$ cat config.mk
export PLATFORM = ihp-sg13g2
export DESIGN_NAME = burst_master_spi
export DESIGN_NICKNAME = d
export VERILOG_FILES = /design/src/rtl/burst_master_spi.sv
export SDC_FILE = /design/constraint.sdc
export NUM_CORES = 1
export LEC_CHECK = 0
export ABC_AREA = 1
export BUFFER_PORTS_ARGS = -buffer_cell sg13g2_buf_2
export CORE_UTILIZATION = 62
export CTS_BUF_LIST = sg13g2_buf_16
export CTS_CLUSTER_SIZE = 6
export DETAILED_ROUTE_END_ITERATION = 10
export PLACE_DENSITY = 0.88
export SLEW_MARGIN = 15
export SYNTH_ARGS = -nofsm -noshare
export SYNTH_HDL_FRONTEND = slang
export SYNTH_SLANG_ARGS = --single-unit
$ cat constraint.sdc
create_clock -name clk -period 2.7 [get_ports clk]
set_clock_uncertainty 0.2 [all_clocks]
set_input_delay 0.54 -clock clk [delete_from_list [all_inputs] [get_ports clk]]
set_output_delay 0.54 -clock clk [all_outputs]
set_load 0.05 [all_outputs]
$ cat src/rtl/burst_master_spi.sv
// Multi-slave SPI master: runs bursts of WordLen-bit words under one chip select, all CPOL/CPHA modes.
// Define SPI_LOOPBACK_EN to add LoopEn, which feeds the registered MOSI back into the sampler.
module burst_master_spi #(
   parameter int unsigned SysClk     = 100000000,
   parameter int unsigned SPIClkFreq = 10000000,
   parameter int unsigned WordLen    = 8,
   parameter int unsigned NumSlaves  = 4,
   localparam int unsigned SelW      = (NumSlaves > 1) ? $clog2(NumSlaves) : 1
) (
   input  logic                 clk,
   input  logic                 reset,
   input  logic                 CPOL,
   input  logic                 CPHA,
   input  logic                 Endianess,
   input  logic [SelW-1:0]      SlaveSel,
   input  logic [7:0]           BurstLen,
   input  logic                 Start,
   input  logic [WordLen-1:0]   TxData,
   input  logic                 TxValid,
   output logic                 TxReady,
   output logic [WordLen-1:0]   RxData,
   output logic                 RxValid,
   output logic                 Busy,
   output logic                 Done,
   output logic                 SCLK,
   output logic                 MOSI,
`ifdef SPI_LOOPBACK_EN
   input  logic                 LoopEn,
`endif
   input  logic                 MISO,
   output logic [NumSlaves-1:0] SS_n
);

   localparam int unsigned H    = SysClk / (2 * SPIClkFreq);
   localparam int unsigned CntW = (H > 1) ? $clog2(H) : 1;
   localparam int unsigned HpW  = $clog2(2 * WordLen);

   typedef enum logic [2:0] {IDLE, SETUP, LOAD, SHIFT, GAP, HOLD} state_e;

   state_e                 state_q, state_d;
   logic [CntW-1:0]        cnt_q, cnt_d;
   logic [HpW-1:0]         hp_q, hp_d;
   logic [7:0]             words_q, words_d;
   logic                   cpol_q, cpol_d, cpha_q, cpha_d, endian_q, endian_d;
   logic [SelW-1:0]        sel_q, sel_d;
   logic [WordLen-1:0]     tx_sr_q, tx_sr_d, rx_sr_q, rx_sr_d, rx_data_q, rx_data_d;
   logic                   sclk_q, sclk_d, mosi_q, mosi_d;
   logic                   tx_ready_q, tx_ready_d, rx_valid_q, rx_valid_d;
   logic                   busy_q, busy_d, done_q, done_d;
   logic [NumSlaves-1:0]   ss_n_q, ss_n_d;
   logic                   half_end_c, sel_ok_c, miso_c;

`ifdef SPI_LOOPBACK_EN
   assign miso_c = LoopEn ? mosi_q : MISO;
`else
   assign miso_c = MISO;
`endif

   function automatic logic head_bit(input logic [WordLen-1:0] w, input logic lsb_first);
      return lsb_first ? w[0] : w[WordLen-1];
   endfunction

   function automatic logic [WordLen-1:0] shift_out(input logic [WordLen-1:0] w, input logic lsb_first);
      return lsb_first ? (w >> 1) : (w << 1);
   endfunction

   function automatic logic [WordLen-1:0] shift_in(input logic [WordLen-1:0] w, input logic b,
                                                    input logic lsb_first);
      return lsb_first ? {b, w[WordLen-1:1]} : {w[WordLen-2:0], b};
   endfunction

   // State and datapath registers
   always_ff @(posedge clk) begin
      if (!reset) begin
         state_q    <= IDLE;
         cnt_q      <= '0;
         hp_q       <= '0;
         words_q    <= '0;
         cpol_q     <= 1'b0;
         cpha_q     <= 1'b0;
         endian_q   <= 1'b0;
         sel_q      <= '0;
         tx_sr_q    <= '0;
         rx_sr_q    <= '0;
         rx_data_q  <= '0;
         sclk_q     <= 1'b0;
         mosi_q     <= 1'b0;
         tx_ready_q <= 1'b0;
         rx_valid_q <= 1'b0;
         busy_q     <= 1'b0;
         done_q     <= 1'b0;
         ss_n_q     <= '1;
      end else begin
         state_q    <= state_d;
         cnt_q      <= cnt_d;
         hp_q       <= hp_d;
         words_q    <= words_d;
         cpol_q     <= cpol_d;
         cpha_q     <= cpha_d;
         endian_q   <= endian_d;
         sel_q      <= sel_d;
         tx_sr_q    <= tx_sr_d;
         rx_sr_q    <= rx_sr_d;
         rx_data_q  <= rx_data_d;
         sclk_q     <= sclk_d;
         mosi_q     <= mosi_d;
         tx_ready_q <= tx_ready_d;
         rx_valid_q <= rx_valid_d;
         busy_q     <= busy_d;
         done_q     <= done_d;
         ss_n_q     <= ss_n_d;
      end
   end

   assign half_end_c = (cnt_q == CntW'(H - 1));

   // Next-state, half-period timing and shift logic
   always_comb begin
      state_d    = state_q;
      cnt_d      = cnt_q;
      hp_d       = hp_q;
      words_d    = words_q;
      cpol_d     = cpol_q;
      cpha_d     = cpha_q;
      endian_d   = endian_q;
      sel_d      = sel_q;
      tx_sr_d    = tx_sr_q;
      rx_sr_d    = rx_sr_q;
      rx_data_d  = rx_data_q;
      sclk_d     = sclk_q;
      mosi_d     = mosi_q;
      rx_valid_d = 1'b0;
      done_d     = 1'b0;
      sel_ok_c   = 1'b0;
      for (int i = 0; i < NumSlaves; i++) begin
         if (SlaveSel == SelW'(i)) sel_ok_c = 1'b1;
      end

      case (state_q)
         IDLE: begin
            sclk_d = cpol_q;
            // a Start coinciding with the Done strobe is dropped
            if (Start && !done_q && sel_ok_c) begin
               cpol_d   = CPOL;
               cpha_d   = CPHA;
               endian_d = Endianess;
               sel_d    = SlaveSel;
               words_d  = BurstLen;
               sclk_d   = CPOL;
               cnt_d    = '0;
               state_d  = SETUP;
            end
         end
         SETUP, GAP: begin
            if (half_end_c) begin
               cnt_d   = '0;
               state_d = LOAD;
            end else begin
               cnt_d = cnt_q + CntW'(1);
            end
         end
         LOAD: begin
            if (TxValid && tx_ready_q) begin
               hp_d    = '0;
               cnt_d   = '0;
               state_d = SHIFT;
               if (cpha_q) begin
                  tx_sr_d = TxData;
               end else begin
                  mosi_d  = head_bit(TxData, endian_q);
                  tx_sr_d = shift_out(TxData, endian_q);
               end
            end
         end
         SHIFT: begin
            if (half_end_c) begin
               cnt_d  = '0;
               sclk_d = ~sclk_q;
               // even half-periods end on the leading edge, odd ones on the trailing edge
               if (hp_q[0] == cpha_q) begin
                  rx_sr_d = shift_in(rx_sr_q, miso_c, endian_q);
                  if ((hp_q >> 1) == HpW'(WordLen - 1)) begin
                     rx_data_d  = rx_sr_d;
                     rx_valid_d = 1'b1;
                  end
               end else begin
                  mosi_d  = head_bit(tx_sr_q, endian_q);
                  tx_sr_d = shift_out(tx_sr_q, endian_q);
               end
               if (hp_q == HpW'(2 * WordLen - 1)) begin
                  if (words_q == 8'd0) begin
                     state_d = HOLD;
                  end else begin
                     words_d = words_q - 8'd1;
                     state_d = GAP;
                  end
               end else begin
                  hp_d = hp_q + HpW'(1);
               end
            end else begin
               cnt_d = cnt_q + CntW'(1);
            end
         end
         HOLD: begin
            if (half_end_c) begin
               cnt_d   = '0;
               state_d = IDLE;
               done_d  = 1'b1;
            end else begin
               cnt_d = cnt_q + CntW'(1);
            end
         end
         default: state_d = IDLE;
      endcase

      tx_ready_d = (state_d == LOAD);
      busy_d     = (state_d != IDLE);
      ss_n_d     = '1;
      if (state_d != IDLE) begin
         for (int i = 0; i < NumSlaves; i++) begin
            if (sel_d == SelW'(i)) ss_n_d[i] = 1'b0;
         end
      end
   end

   assign TxReady = tx_ready_q;
   assign RxData  = rx_data_q;
   assign RxValid = rx_valid_q;
   assign Busy    = busy_q;
   assign Done    = done_q;
   assign SCLK    = sclk_q;
   assign MOSI    = mosi_q;
   assign SS_n    = ss_n_q;

endmodule

# [Word-level counts from Yosys, hierarchy flattened]
# Index checks and enable logic that the tools add are counted.
[totals] in_bits=26 mem_count=0 mem_bits_ro=0 latchBits=0 regBits=57 out_inout_bits=18 ramBits=0 elab_cells=123
[op_classes] magnitude_cmp=0 eq_ne=24 muxes=51 div_mod_pow=0 reduce_logical=26 n_shift=0 bitwise_logic=1 mul=0 addsub=3
[ops] op="8-bit 2-to-1 mux" count=11
[ops] op="8-bit one-hot mux with 2 select lines" count=2
[ops] op="3-bit 2-to-1 mux" count=9
[ops] op="1-bit 2-to-1 mux" count=19
[ops] op="2-bit != test, second input constant" count=8
[ops] op="4-bit AND reduction" count=4
[ops] op="3-bit one-hot mux with 5 select lines" count=1
[ops] op="3-bit equality test, second input constant" count=4
[ops] op="4-bit 2-to-1 mux" count=3
[ops] op="5-bit AND reduction" count=2
[ops] op="3-bit by 2-bit equality test with 1-bit output, second input constant" count=3
[ops] op="3-bit one-hot mux with 3 select lines" count=1
[ops] op="2-bit equality test, second input constant" count=4
[ops] op="8-bit logical NOT" count=1
[ops] op="4-bit one-hot mux with 2 select lines" count=1
[ops] op="2-bit AND reduction" count=4
[ops] op="8-bit by 1-bit subtractor with 8-bit output, second input constant" count=1
[ops] op="3-bit AND reduction" count=2
[ops] op="3-bit nonzero test" count=2
[ops] op="4-bit by 1-bit adder with 4-bit output, second input constant" count=1
[ops] op="2-bit by 1-bit equality test with 1-bit output, second input constant" count=2
[ops] op="4-bit equality test, second input constant" count=1
[ops] op="2-bit logical NOT" count=2
[ops] op="2-bit 2-to-1 mux" count=2
[ops] op="11 further kinds" count=15

# [Logic depth before layout (Yosys ltp)]
# Gate-level depths: netlist (run 1).
[logic_depth] depth_word=10 mapped_depth=10

# [Worst setup path before layout (run 1)]
# OpenSTA, ideal clock, no wires.
[synth_path] kind="input-to-reg" from="input Start" to="register words_q[6]" arrival_time_ps=1237 cell_stages=8 setup_time_ps=119 setup_slack_ps=1144 cell_sequence="nor2b_1 > nor3_1 > nor3_2 > nand2_2 > inv_2 > nand2_1 > nand2_1 > nor2_1"
[synth_via] elab_chain_len=4
[synth_lines] element="from (decl)" line="17" source="input logic Start,"
[synth_lines] element="1-bit logical AND (2 in a row)" line="143" source="if (Start && !done_q && sel_ok_c) begin"
[synth_lines] element="2-bit != test (no line)"
[synth_lines] element="5-bit AND reduction (no line)"
[synth_lines] element="to (signal assigned)" line="97" source="words_q <= words_d;"
[synth_lines] element="to (decl)" line="43" source="logic [7:0] words_q, words_d;"
# Every way passes these cells.
# A chain may end at the register's enable or synchronous reset.

# [Worst setup path in the final report (run 1)]
[layout_path] from="input TxValid" to="register tx_sr_q[6]"
[layout_via] elab_chain_len=3
[layout_lines] element="from (decl)" line="19" source="input logic TxValid,"
[layout_lines] element="1-bit logical AND" line="163" source="if (TxValid && tx_ready_q) begin"
[layout_lines] element="2-bit != test (no line)"
[layout_lines] element="4-bit AND reduction (no line)"
[layout_lines] element="to (signal assigned)" line="102" source="tx_sr_q <= tx_sr_d;"
[layout_lines] element="to (decl)" line="46" source="logic [WordLen-1:0] tx_sr_q, tx_sr_d, rx_sr_q, rx_sr_d, rx_data_q, rx_data_d;"
# Every way passes these cells.

==> results of run 1 <==
-- flip-flops by register name, indices dropped and copies added, names as in the netlist, 3 cells and up --
register and flops:
hp_q 4, state_q 3, SS_n 4, cnt_q 3, RxData 8, rx_sr_q 8
words_q 8, tx_sr_q 8
-- per-layer routing --
layer,share of wire,track usage
Metal5,0.00044,0
Metal4,0.087,0.005787
Metal3,0.36,0.1220
Metal2,0.55,0.2728
-- final cells by class --
class / instances / area [um2] / area share
flip-flops and latches: 57 / 2792 / 0.3786
multi-input cells: 278 / 2459 / 0.3333
clock buffers: 17 / 771.1 / 0.1046
repair buffers: 73 / 607.8 / 0.08241
tie cells: 57 / 413.7 / 0.05609
inverters: 53 / 293.9 / 0.03985
clock inverters: 7 / 38.10 / 0.005166
-- worst paths after layout --
kind / endpoint / cells after the start / slack [ns] / from
worst max-delay path: tx_sr_q[6] / 9 / 0.86 / TxValid
worst min-delay path: RxData[2] / 2 / 0.08 / RxData[2]
worst max register to register: RxData[0] / 8 / 0.86 / state_q[1]
worst min register to register: RxData[2] / 2 / 0.08 / RxData[2]
-- metrics by stage --
step	total power [W]	cell area [um2]
6_report	0.002598	7376
5_1_grt	0.002670	7376
4_1_cts	0.002606	7376
3_5_place_dp	0.001353	6566
3_3_place_gp	0.001346	6566
2_1_floorplan	0.001305	6120
-- layout by cell type, fill, tap and decap left out, types with 9 or more instances in the layout --
cell type        synthesis  final
sg13g2_nor2b_1          10     10
sg13g2_buf_16            0     17
sg13g2_tiehi             1     57
sg13g2_buf_1            17     30
sg13g2_nor3_1            9      9
sg13g2_nand3_1          15     15
sg13g2_a21oi_1          60     60
sg13g2_dfrbpq_1         57     57
sg13g2_buf_2             1     43
sg13g2_nand2_1          50     50
sg13g2_o21ai_1          64     64
sg13g2_inv_1            50     57
sg13g2_nor2_1           33     33
-- worst min-delay path, delay by kind of cell, from the launching register on --
kind	cells	cell delay [ns]
AOI/OAI and AO/OA	1	0.05
buffers and inverters	1	0.03
DFF	1	0.17
-- power by group --
| group | total [W] | internal (W) | switching, W |
|---|---|---|---|
| combinational | 0.000168 | 0.0000567 | 0.000111 |
| clock | 0.00125 | 0.000913 | 0.000333 |
| sequential | 0.00118 | 0.00117 | 0.0000126 |
| total | 0.00260 | 0.00214 | 0.000457 |
-- logic make-up (layout without fill, tap and decap cells) --
group                  count (synthesis)  count (layout)  synth area share
XOR/XNOR                               3               3          0.007622
AND/OR/NAND/NOR                      140             140            0.2020
buffers and inverters                 73             150           0.07971
AO/OA/AOI/OAI                        135             135            0.2207
other                                  1              57          0.001270
flip-flops                            57              57            0.4887
==> metrics, run 1 <==
sink count of the clock tree=57; Placement Rows=25; number of hold buffers added after CTS=0; pre-CTS worst setup slack=about 0.78 ns; routed length on Metal3=between 4000 and 5000 um; H-tree depth=4; clock transition at the registers of the reported paths=around 0.020 ns; Metal4 Wirelength=just under 1000 um; Yosys cell types=27; setup TNS after final layout=0 ns; final setup violation count=0; total half-perimeter wirelength after legalization and detailed placement=8009 um; post-CTS setup buffer count=0; global placer's final weighted congestion=a little under 0.5; critical path start-end classification=in2reg; routed len/inst=around 21 um; sum of routed wire segments on Metal2=approximately 6200 um; post-route minimum period=1.838 ns; clock tree from TritonCTS=done; fin util=0.8171; number of nets in the layout=roughly 560; max-fanout violation count=1; post-synthesis sequential area ratio=0.4887; cell family with most CP delay=buffers and inverters; syn_area_per_cell=between 10 and 15 um2; vias post-DR=3140; leading post-synthesis cells by instance count=64 x sg13g2_o21ai_1, 60 x sg13g2_a21oi_1, 57 x sg13g2_dfrbpq_1, 50 x sg13g2_inv_1, 50 x sg13g2_nand2_1; count leader, synth=sg13g2_o21ai_1; clock insertion delay at the later pin of the skew report=approximately 0.21 ns; total routing usage reported by global routing=0.09475; total power per unit cell area=approximately 350 nW/um2; Filler cells=350; via count normalized by instance count=between 5 and 6; post-synth top area share=0.4887; timing-limited maximum frequency=between 500 and 600 MHz; Inserted Diodes=0; number of nets with antenna violations after routing=0; setup repair after global routing missed its margin=no; Starting Density=0.6330; number of maximum-capacitance violations=0; standby leakage power=~160 nW; root buffer selected by CTS=sg13g2_buf_16; iteration-0 DRC count of the detailed router=approximately 330; worst hold slack across all endpoints=0.08227 ns; class of the tightest hold or removal check=reg2reg; global-route wire length before repair=between 15000 and 20000 um; CP most frequent cell=sg13g2_buf_1; x dimension of the die=between 100 and 150 um; GRT overflow=0; critical-path cell list=buf_2 -> nand2_1 -> nor3_1 -> inv_1 -> nand2_2 -> buf_1 -> buf_1 -> o21ai_1 -> a21oi_1; TritonCTS Buffers=17; data required time of the worst path=~2.6 ns; fin worst setup slack=~0.86 ns; final-report max-slew violation count=0; Most used DFF post-synth=sg13g2_dfrbpq_1; failing checks=fanout limit; iteration count of the initial detailed-routing pass=5; relative slew slack=0.8615; cell area after synthesis=5714 um2; Die Y=between 100 and 150 um; dominant cell type by area after synthesis=sg13g2_dfrbpq_1; Crit path buffers/inverters=4; status=finished, violations left; share of final-layout standard cells stronger than drive strength 1=0.1365; endpoints failing hold=0; slowest CP cell=sg13g2_nor3_1; slew at the pin closest to its max-slew limit=~0.35 ns; post-detailed-route DRC marker count=0; post-route non-filler standard cell count=around 540; top fanout value on the critical path=8; endpoint class of the critical path=flop; Area Growth Syn to Fin=29.09%; flop and latch count out of synthesis=57; post_cts resized=0; post-route fraction of the period consumed by the critical path=0.6808; number of instances in the placed design=a little over 500; die area=approximately 17000 um2; Total Wirelength=around 11000 um; Tap Count=0; CP max stage delay=0.28 ns; signal arrival time at the worst endpoint=approximately 1.7 ns; Peak supply drop=roughly 3.3 mV; cell types occupying the most area after synthesis=sg13g2_dfrbpq_1 49%, sg13g2_o21ai_1 10%, sg13g2_a21oi_1 9.5%; vias in the first global route=between 2000 and 3000; kind of launch point of the worst setup path=input pin; Longest Clk Path Bufs=2; area inside the core boundary=9027 um2; maximum number of pins on one net before global-route repair=17; number of antenna violations at the first check in global routing=0; Yosys warning count=1; total of buffers placed on input and output ports=between 40 and 50; count of pins on the block boundary=44; number of instances in the synthesized netlist=~410
Note: power is estimated with default switching activity, not from simulation.
==> inputs of run 2 (changes only) <==
--- a/config.mk
+++ b/config.mk
@@ -5,13 +5,13 @@
 export SDC_FILE = /design/constraint.sdc
 export NUM_CORES = 1
 export LEC_CHECK = 0
-export ABC_AREA = 1
+export ABC_AREA = 0
 export BUFFER_PORTS_ARGS = -buffer_cell sg13g2_buf_2
-export CORE_UTILIZATION = 62
+export CORE_UTILIZATION = 59
 export CTS_BUF_LIST = sg13g2_buf_16
 export CTS_CLUSTER_SIZE = 6
 export DETAILED_ROUTE_END_ITERATION = 10
-export PLACE_DENSITY = 0.88
+export PLACE_DENSITY = 0.83
 export SLEW_MARGIN = 15
 export SYNTH_ARGS = -nofsm -noshare
 export SYNTH_HDL_FRONTEND = slang
==> constraint.sdc (replaced) <==
create_clock -name clk -period 1.8 [get_ports clk]
set_clock_uncertainty 0.2 [all_clocks]
set_input_delay 0.36 -clock clk [delete_from_list [all_inputs] [get_ports clk]]
set_output_delay 0.36 -clock clk [all_outputs]
set_load 0.05 [all_outputs]
==> run 2 against run 1 <==
  * Combinational power grew 34%
  * The flow still finishes with violations (fanout limit)
  * Die area up 8.5%
  * Register-to-register slack got worse by 0.77 ns
  * Critical path type is now reg2reg
==> metrics, run 2 <==
Placement Rows=26 (+4.0%); Area Growth Syn to Fin=27.23%; vias post-DR=3265 (+4.0%); GRT overflow=0 (unchanged); part of the total power dissipated in sequential elements=0.456 (about the same); sink count of the clock tree=57 (unchanged); area inside the core boundary=9907 um2 (+9.7%); signal arrival time at the worst endpoint=1.59 ns (-0.13 ns); Inserted Diodes=0 (unchanged); root buffer selected by CTS=sg13g2_buf_16; max-fanout violation count=1 (unchanged); Tap Count=0 (unchanged); total power per unit cell area=499.6 nW/um2 (+42%); kind of launch point of the worst setup path=flop; Peak supply drop=5.964 mV (+79%); post-CTS setup buffer count=0 (unchanged); fin worst setup slack=0.09616 ns (-0.7657 ns); maximum number of pins on one net before global-route repair=17 (unchanged); Total Wirelength=12660 um (+12%); timing-limited maximum frequency=around 600 MHz; global-route wire length before repair=20260 um (+12%); number of nets in the layout=553 (-1.8%); total routing usage reported by global routing=0.09876 (+0.004017); portion of total power attributed to the clock network=0.485 (+0.005); share of final-layout standard cells stronger than drive strength 1=0.1184 (-0.01811); die area=18620 um2 (+8.5%); class of the tightest hold or removal check=reg2reg; Most used DFF post-synth=sg13g2_dfrbpq_1; vias in the first global route=3226 (+10%); flop and latch count out of synthesis=57 (unchanged); most common cell after layout, fill and taps aside=sg13g2_a21oi_1; TritonCTS Buffers=17 (unchanged); total of buffers placed on input and output ports=43 (unchanged); post-route fraction of the period consumed by the critical path=0.9466; iteration count of the initial detailed-routing pass=4 (-1); data required time of the worst path=1.69 ns (-0.90 ns); iteration-0 DRC count of the detailed router=341 (+4.9%); clock insertion delay at the later pin of the skew report=0.21 ns (about the same); Longest Clk Path Bufs=2 (unchanged); Die Y=136.4 um (+4.2%); leading post-synthesis cells by instance count=58 x sg13g2_a21oi_1, 57 x sg13g2_dfrbpq_1, 51 x sg13g2_nand2_1, 30 x sg13g2_o21ai_1, 28 x sg13g2_nand2b_1; status=finished, violations left; count leader, synth=sg13g2_a21oi_1; number of instances in the synthesized netlist=396 (-3.2%); final setup violation count=0 (unchanged); setup TNS after final layout=0 ns (unchanged); worst hold slack across all endpoints=0.1038 ns (+0.02152 ns); via count normalized by instance count=6.137 (+5.9%); endpoint class of the critical path=flop; Int Pwr=0.003201 W (+50%); post_cts resized=0 (unchanged); syn_area_per_cell=15.33 um2 (+9.7%); cell area after synthesis=6071 um2 (+6.3%); Starting Density=0.6128 (-0.02014); post-synth top area share=0.4600 (-0.02877); commonest non-fill, non-tap cells in the layout=58 x sg13g2_a21oi_1, 57 x sg13g2_dfrbpq_1, 57 x sg13g2_tiehi; final-report max-slew violation count=0 (unchanged); post-route standard cell area excluding fillers=7724 um2 (+4.7%); global placer's final weighted congestion=0.4557 (-6.3%); cell types occupying the most area after synthesis=sg13g2_dfrbpq_1 46%, sg13g2_a21oi_1 8.7%, sg13g2_nand2_1 6.1%; number of nets with antenna violations after routing=0 (unchanged); relative slew slack=0.8414 (-0.02010); count of pins on the block boundary=44 (unchanged); standby leakage power=189.0 nW (+19%); pre-CTS worst setup slack=0.1631 ns (-0.6121 ns); failing checks=fanout limit; switching share of power=0.1705 (-0.005372); slew at the pin closest to its max-slew limit=0.3976 ns (+0.05039 ns); dominant cell type by area after synthesis=sg13g2_dfrbpq_1; number of hold buffers added after CTS=0 (unchanged); endpoints failing hold=0 (unchanged); post-detailed-route DRC marker count=0 (unchanged); Yosys cell types=33 (+22%); post-route minimum period=between 1.5 and 2 ns; x dimension of the die=136.4 um (+4.2%); number of antenna violations at the first check in global routing=0 (unchanged); standard cell area after detailed placement=6915 um2 (+5.3%); critical path start-end classification=reg2reg; routed len/inst=23.79 um (+14%); post-synthesis sequential area ratio=0.4600 (-0.02877); number of maximum-capacitance violations=0 (unchanged); clock transition at the registers of the reported paths=0.02 ns (about the same); total half-perimeter wirelength after legalization and detailed placement=9443 um (+18%); top fanout value on the critical path=8 (unchanged); sw power=0.0006578 W (+44%); combinational fraction of design power=0.058 (-0.006); H-tree depth=4 (unchanged); Yosys warning count=1 (unchanged); clock tree from TritonCTS=done; setup repair after global routing missed its margin=no
==> run 2: cell families (layout without fill, tap and decap cells) <==
group / count (synthesis) / in the layout / share of synthesized area
AND/OR/NAND/NOR: 179 / 179 / 0.2678
AO/OA/AOI/OAI: 99 / 99 / 0.1548
flip-flops: 57 / 57 / 0.4600
buffers and inverters: 39 / 119 / 0.05141
multiplexers: 19 / 19 / 0.06007
XOR/XNOR: 2 / 2 / 0.004782
other: 1 / 57 / 0.001195
==> run 2: per-stage QoR <==
stage	utilization	cells	total power (W)
2_1_floorplan	-	452	0.001925
3_3_place_gp	0.6980	508	0.001979
3_5_place_dp	0.6980	508	0.001988
4_1_cts	0.7797	532	0.003865
5_1_grt	0.7797	532	0.003950
6_report	0.7797	532	0.003859
==> run 2: worst paths after layout <==
path	startpoint	endpoint	slack, ns	cells after the start
setup / recovery	state_q[2]	SS_n[2]	0.1	6
hold / removal	RxData[2]	RxData[2]	0.10	2
setup reg to reg	state_q[2]	SS_n[2]	0.1	6
hold reg to reg	RxData[2]	RxData[2]	0.10	2
==> run 2: power by group through the flow <==
stage / sequential (W) / combinational (W) / clock [W]
6_report: 0.00176 / 0.000225 / 0.00187
3_5_place_dp: 0.00177 / 0.000216 / 0
3_3_place_gp: 0.00177 / 0.000208 / 0
4_1_cts: 0.00176 / 0.000219 / 0.00189
5_1_grt: 0.00176 / 0.000249 / 0.00194
2_1_floorplan: 0.00178 / 0.000147 / 0
==> run 2: critical path, cell delays in order (launching register included) <==
cell and delay (ns):
sg13g2_dfrbpq_1 0.22, sg13g2_buf_1 0.18, sg13g2_or3_1 0.17, sg13g2_nor2_1 0.11, sg13g2_or4_1 0.23, sg13g2_a221oi_1 0.27
sg13g2_or4_1 0.19
==> run 2: layout make-up <==
| cell class | instances | area (um2) |
|---|---|---|
| Inverter | 10 | 54.43 |
| Fill cell | 415 | 2183 |
| Clock buffer | 17 | 771.1 |
| Clock inverter | 7 | 38.10 |
| Multi-Input combinational cell | 299 | 2959 |
| Timing Repair Buffer | 85 | 694.9 |
| Sequential cell | 57 | 2792 |
| Tie cell | 57 | 413.7 |
==> run 2: per-layer routing <==
| layer | wire (um) | vias to the layer above | GRT usage |
|---|---|---|---|
| Metal1 | - | 1645 | - |
| Metal2 | 6845 | 1463 | 0.2702 |
| Metal3 | 5056 | 152 | 0.1388 |
| Metal4 | 729 | 5 | 0.001774 |
| Metal5 | 23 | - | 0 |
==> inputs of run 3 (changes only) <==
--- a/config.mk
+++ b/config.mk
@@ -11,7 +11,7 @@
 export CTS_BUF_LIST = sg13g2_buf_16
 export CTS_CLUSTER_SIZE = 6
 export DETAILED_ROUTE_END_ITERATION = 10
-export PLACE_DENSITY = 0.83
+export PLACE_DENSITY = 0.9
 export SLEW_MARGIN = 15
 export SYNTH_ARGS = -nofsm -noshare
 export SYNTH_HDL_FRONTEND = slang
==> run 3 against run 2 <==
  * The run still ends with fanout limit unresolved
  * Global-route usage up 0.28 points
  * Highest routed layer unchanged
  * First-iteration DRC count up 43%
  * Core utilization up 0.055 points
  * Sequential power about the same
  * Fmax up 1.7%
  * Final area about the same
  * Cell count unchanged
  * Die area unchanged
==> metrics, run 3 (synthesized netlist as in run 2, its figures left out) <==
die area=18620 um2 (unchanged); area inside the core boundary=9907 um2 (unchanged); hold wc startpoint=words_q[3]; timing-limited maximum frequency=597.1 MHz (+1.7%); maximum number of pins on one net before global-route repair=17 (unchanged); worst r2r src=state_q[2]; Inserted Diodes=0 (unchanged); path depth of the worst reg2reg path=7 (+1); capture point of the critical path=RxData[7]; number of nets with antenna violations after routing=0 (unchanged); total half-perimeter wirelength after legalization and detailed placement=9439 um (about the same); number of maximum-capacitance violations=0 (unchanged); failing checks=fanout limit; clock transition at the registers of the reported paths=0.02 ns (about the same); H-tree depth=4 (unchanged); GRT overflow=0 (unchanged); Area Growth Syn to Fin=27.32% (about the same); kind of launch point of the worst setup path=flop; Int Pwr=0.003203 W (about the same); post-route fraction of the period consumed by the critical path=0.9304 (-0.01614); vias post-DR=3373 (+3.3%); post-detailed-route DRC marker count=0 (unchanged); destination of the worst register-to-register timing path=RxData[7]; total power per unit cell area=498.4 nW/um2 (-0.24%); Placement Rows=26 (unchanged); vias in the first global route=3263 (+1.1%); count of pins on the block boundary=44 (unchanged); Starting Density=0.6128 (unchanged); commonest non-fill, non-tap cells in the layout=58 x sg13g2_a21oi_1, 57 x sg13g2_dfrbpq_1, 57 x sg13g2_tiehi; combinational fraction of design power=0.060 (+0.002); Metal4 Wirelength=869 um (+19%); total routing usage reported by global routing=0.1015 (+0.002770); area of combinational cells with multiple inputs=2959 um2 (unchanged); slack of the worst reg-to-reg path=0.13 ns (+0.03 ns); x dimension of the die=136.4 um (unchanged); post-CTS setup buffer count=0 (unchanged); total of buffers placed on input and output ports=43 (unchanged); number of nets in the layout=553 (unchanged); Filler cells=397 (-4.3%); setup repair after global routing missed its margin=no; global-route wire length before repair=20880 um (+3.1%); area taken by flip-flops and latches=2792 um2 (unchanged); Total Wirelength=12940 um (+2.2%); routed length on Metal3=5387 um (+6.5%); slew at the pin closest to its max-slew limit=0.3119 ns (-0.08564 ns); sw power=0.0006498 W (-1.2%); final setup violation count=0 (unchanged); switching share of power=0.1687 (-0.001783); portion of total power attributed to the clock network=0.484 (about the same); class of the tightest hold or removal check=reg2reg; global placer's final weighted congestion=0.4877 (+7.0%); number of antenna violations at the first check in global routing=0 (unchanged); startpoint of the most critical setup path=state_q[2]; endpoints failing hold=0 (unchanged); Longest Clk Path Bufs=2 (unchanged); signal arrival time at the worst endpoint=1.56 ns (-0.03 ns); via count normalized by instance count=6.340 (+3.3%); Peak supply drop=6.708 mV (+12%); sum of routed wire segments on Metal2=6610 um (-3.4%); setup TNS after final layout=0 ns (unchanged); endpoint class of the critical path=flop; part of the total power dissipated in sequential elements=0.457 (about the same); sink count of the clock tree=57 (unchanged); routed len/inst=24.31 um (+2.2%); standby leakage power=192.8 nW (+2.0%); data required time of the worst path=1.69 ns (about the same); critical path start-end classification=reg2reg; clock tree from TritonCTS=done; post_cts resized=0 (unchanged); number of hold buffers added after CTS=0 (unchanged); post-route minimum period=1.675 ns (-0.02906 ns); TritonCTS Buffers=17 (unchanged); root buffer selected by CTS=sg13g2_buf_16; iteration count of the initial detailed-routing pass=5 (+1); Die Y=136.4 um (unchanged); status=finished, violations left; Tap Count=0 (unchanged); max-fanout violation count=1 (unchanged); top fanout value on the critical path=7 (-1); final-report max-slew violation count=0 (unchanged); overall power consumption=0.003853 W (-0.17%); clock insertion delay at the later pin of the skew report=0.21 ns (about the same); share of final-layout standard cells stronger than drive strength 1=0.1241 (+0.005639); most common cell after layout, fill and taps aside=sg13g2_a21oi_1; relative slew slack=0.8756 (+0.03415); iteration-0 DRC count of the detailed router=488 (+43%)
run 3: final cells by class:
cell class | count | share of cell area
tie cells | 57 | 0.05352
clock buffers | 17 | 0.09977
inverters | 10 | 0.007042
clock inverters | 7 | 0.004930
flip-flops and latches | 57 | 0.3613
multi-input cells | 299 | 0.3829
repair buffers | 85 | 0.09061
run 3: per-layer routing:
layer   part of all wire  global-route usage
Metal2              0.51              0.2684
Metal3              0.42              0.1499
Metal4             0.067            0.001774
Metal5            0.0053                   0
run 3: power by group through the flow:
stage / clock, W / combinational [W] / sequential, W
2_1_floorplan: 0 / 0.000147 / 0.00178
3_3_place_gp: 0 / 0.000213 / 0.00177
5_1_grt: 0.00195 / 0.000252 / 0.00176
4_1_cts: 0.00188 / 0.000222 / 0.00176
3_5_place_dp: 0 / 0.000217 / 0.00177
6_report: 0.00186 / 0.000229 / 0.00176
run 3: how the worst min path moves through the flow:
stage / end / cells past startpoint
5_1_grt: words_q[7] / 3
3_3_place_gp: words_q[3] / 2
6_report: words_q[3] / 2
4_1_cts: words_q[3] / 2
3_5_place_dp: words_q[3] / 2
2_1_floorplan: words_q[3] / 2
run 3: worst max-delay path: stages (launching register included):
cell	delay (ns)
sg13g2_dfrbpq_1	0.22
sg13g2_nand3b_1	0.17
sg13g2_buf_1	0.17
sg13g2_nor4_2	0.19
sg13g2_and4_1	0.28
sg13g2_buf_1	0.17
sg13g2_nand2b_1	0.10
sg13g2_a21oi_1	0.06
run 3: per-stage QoR:
step / worst slack [ns] / hold WS [ns] / area [um2] / util / instances
2_1_floorplan: 0.2978 / 0.07024 / 6477 / - / 452
4_1_cts: 0.1587 / 0.09405 / 7729 / 0.7802 / 532
6_report: 0.1252 / 0.09759 / 7729 / 0.7802 / 532
5_1_grt: 0.01377 / 0.09479 / 7729 / 0.7802 / 532
3_5_place_dp: 0.1834 / 0.08644 / 6920 / 0.6985 / 508
3_3_place_gp: 0.2378 / 0.08973 / 6920 / 0.6985 / 508
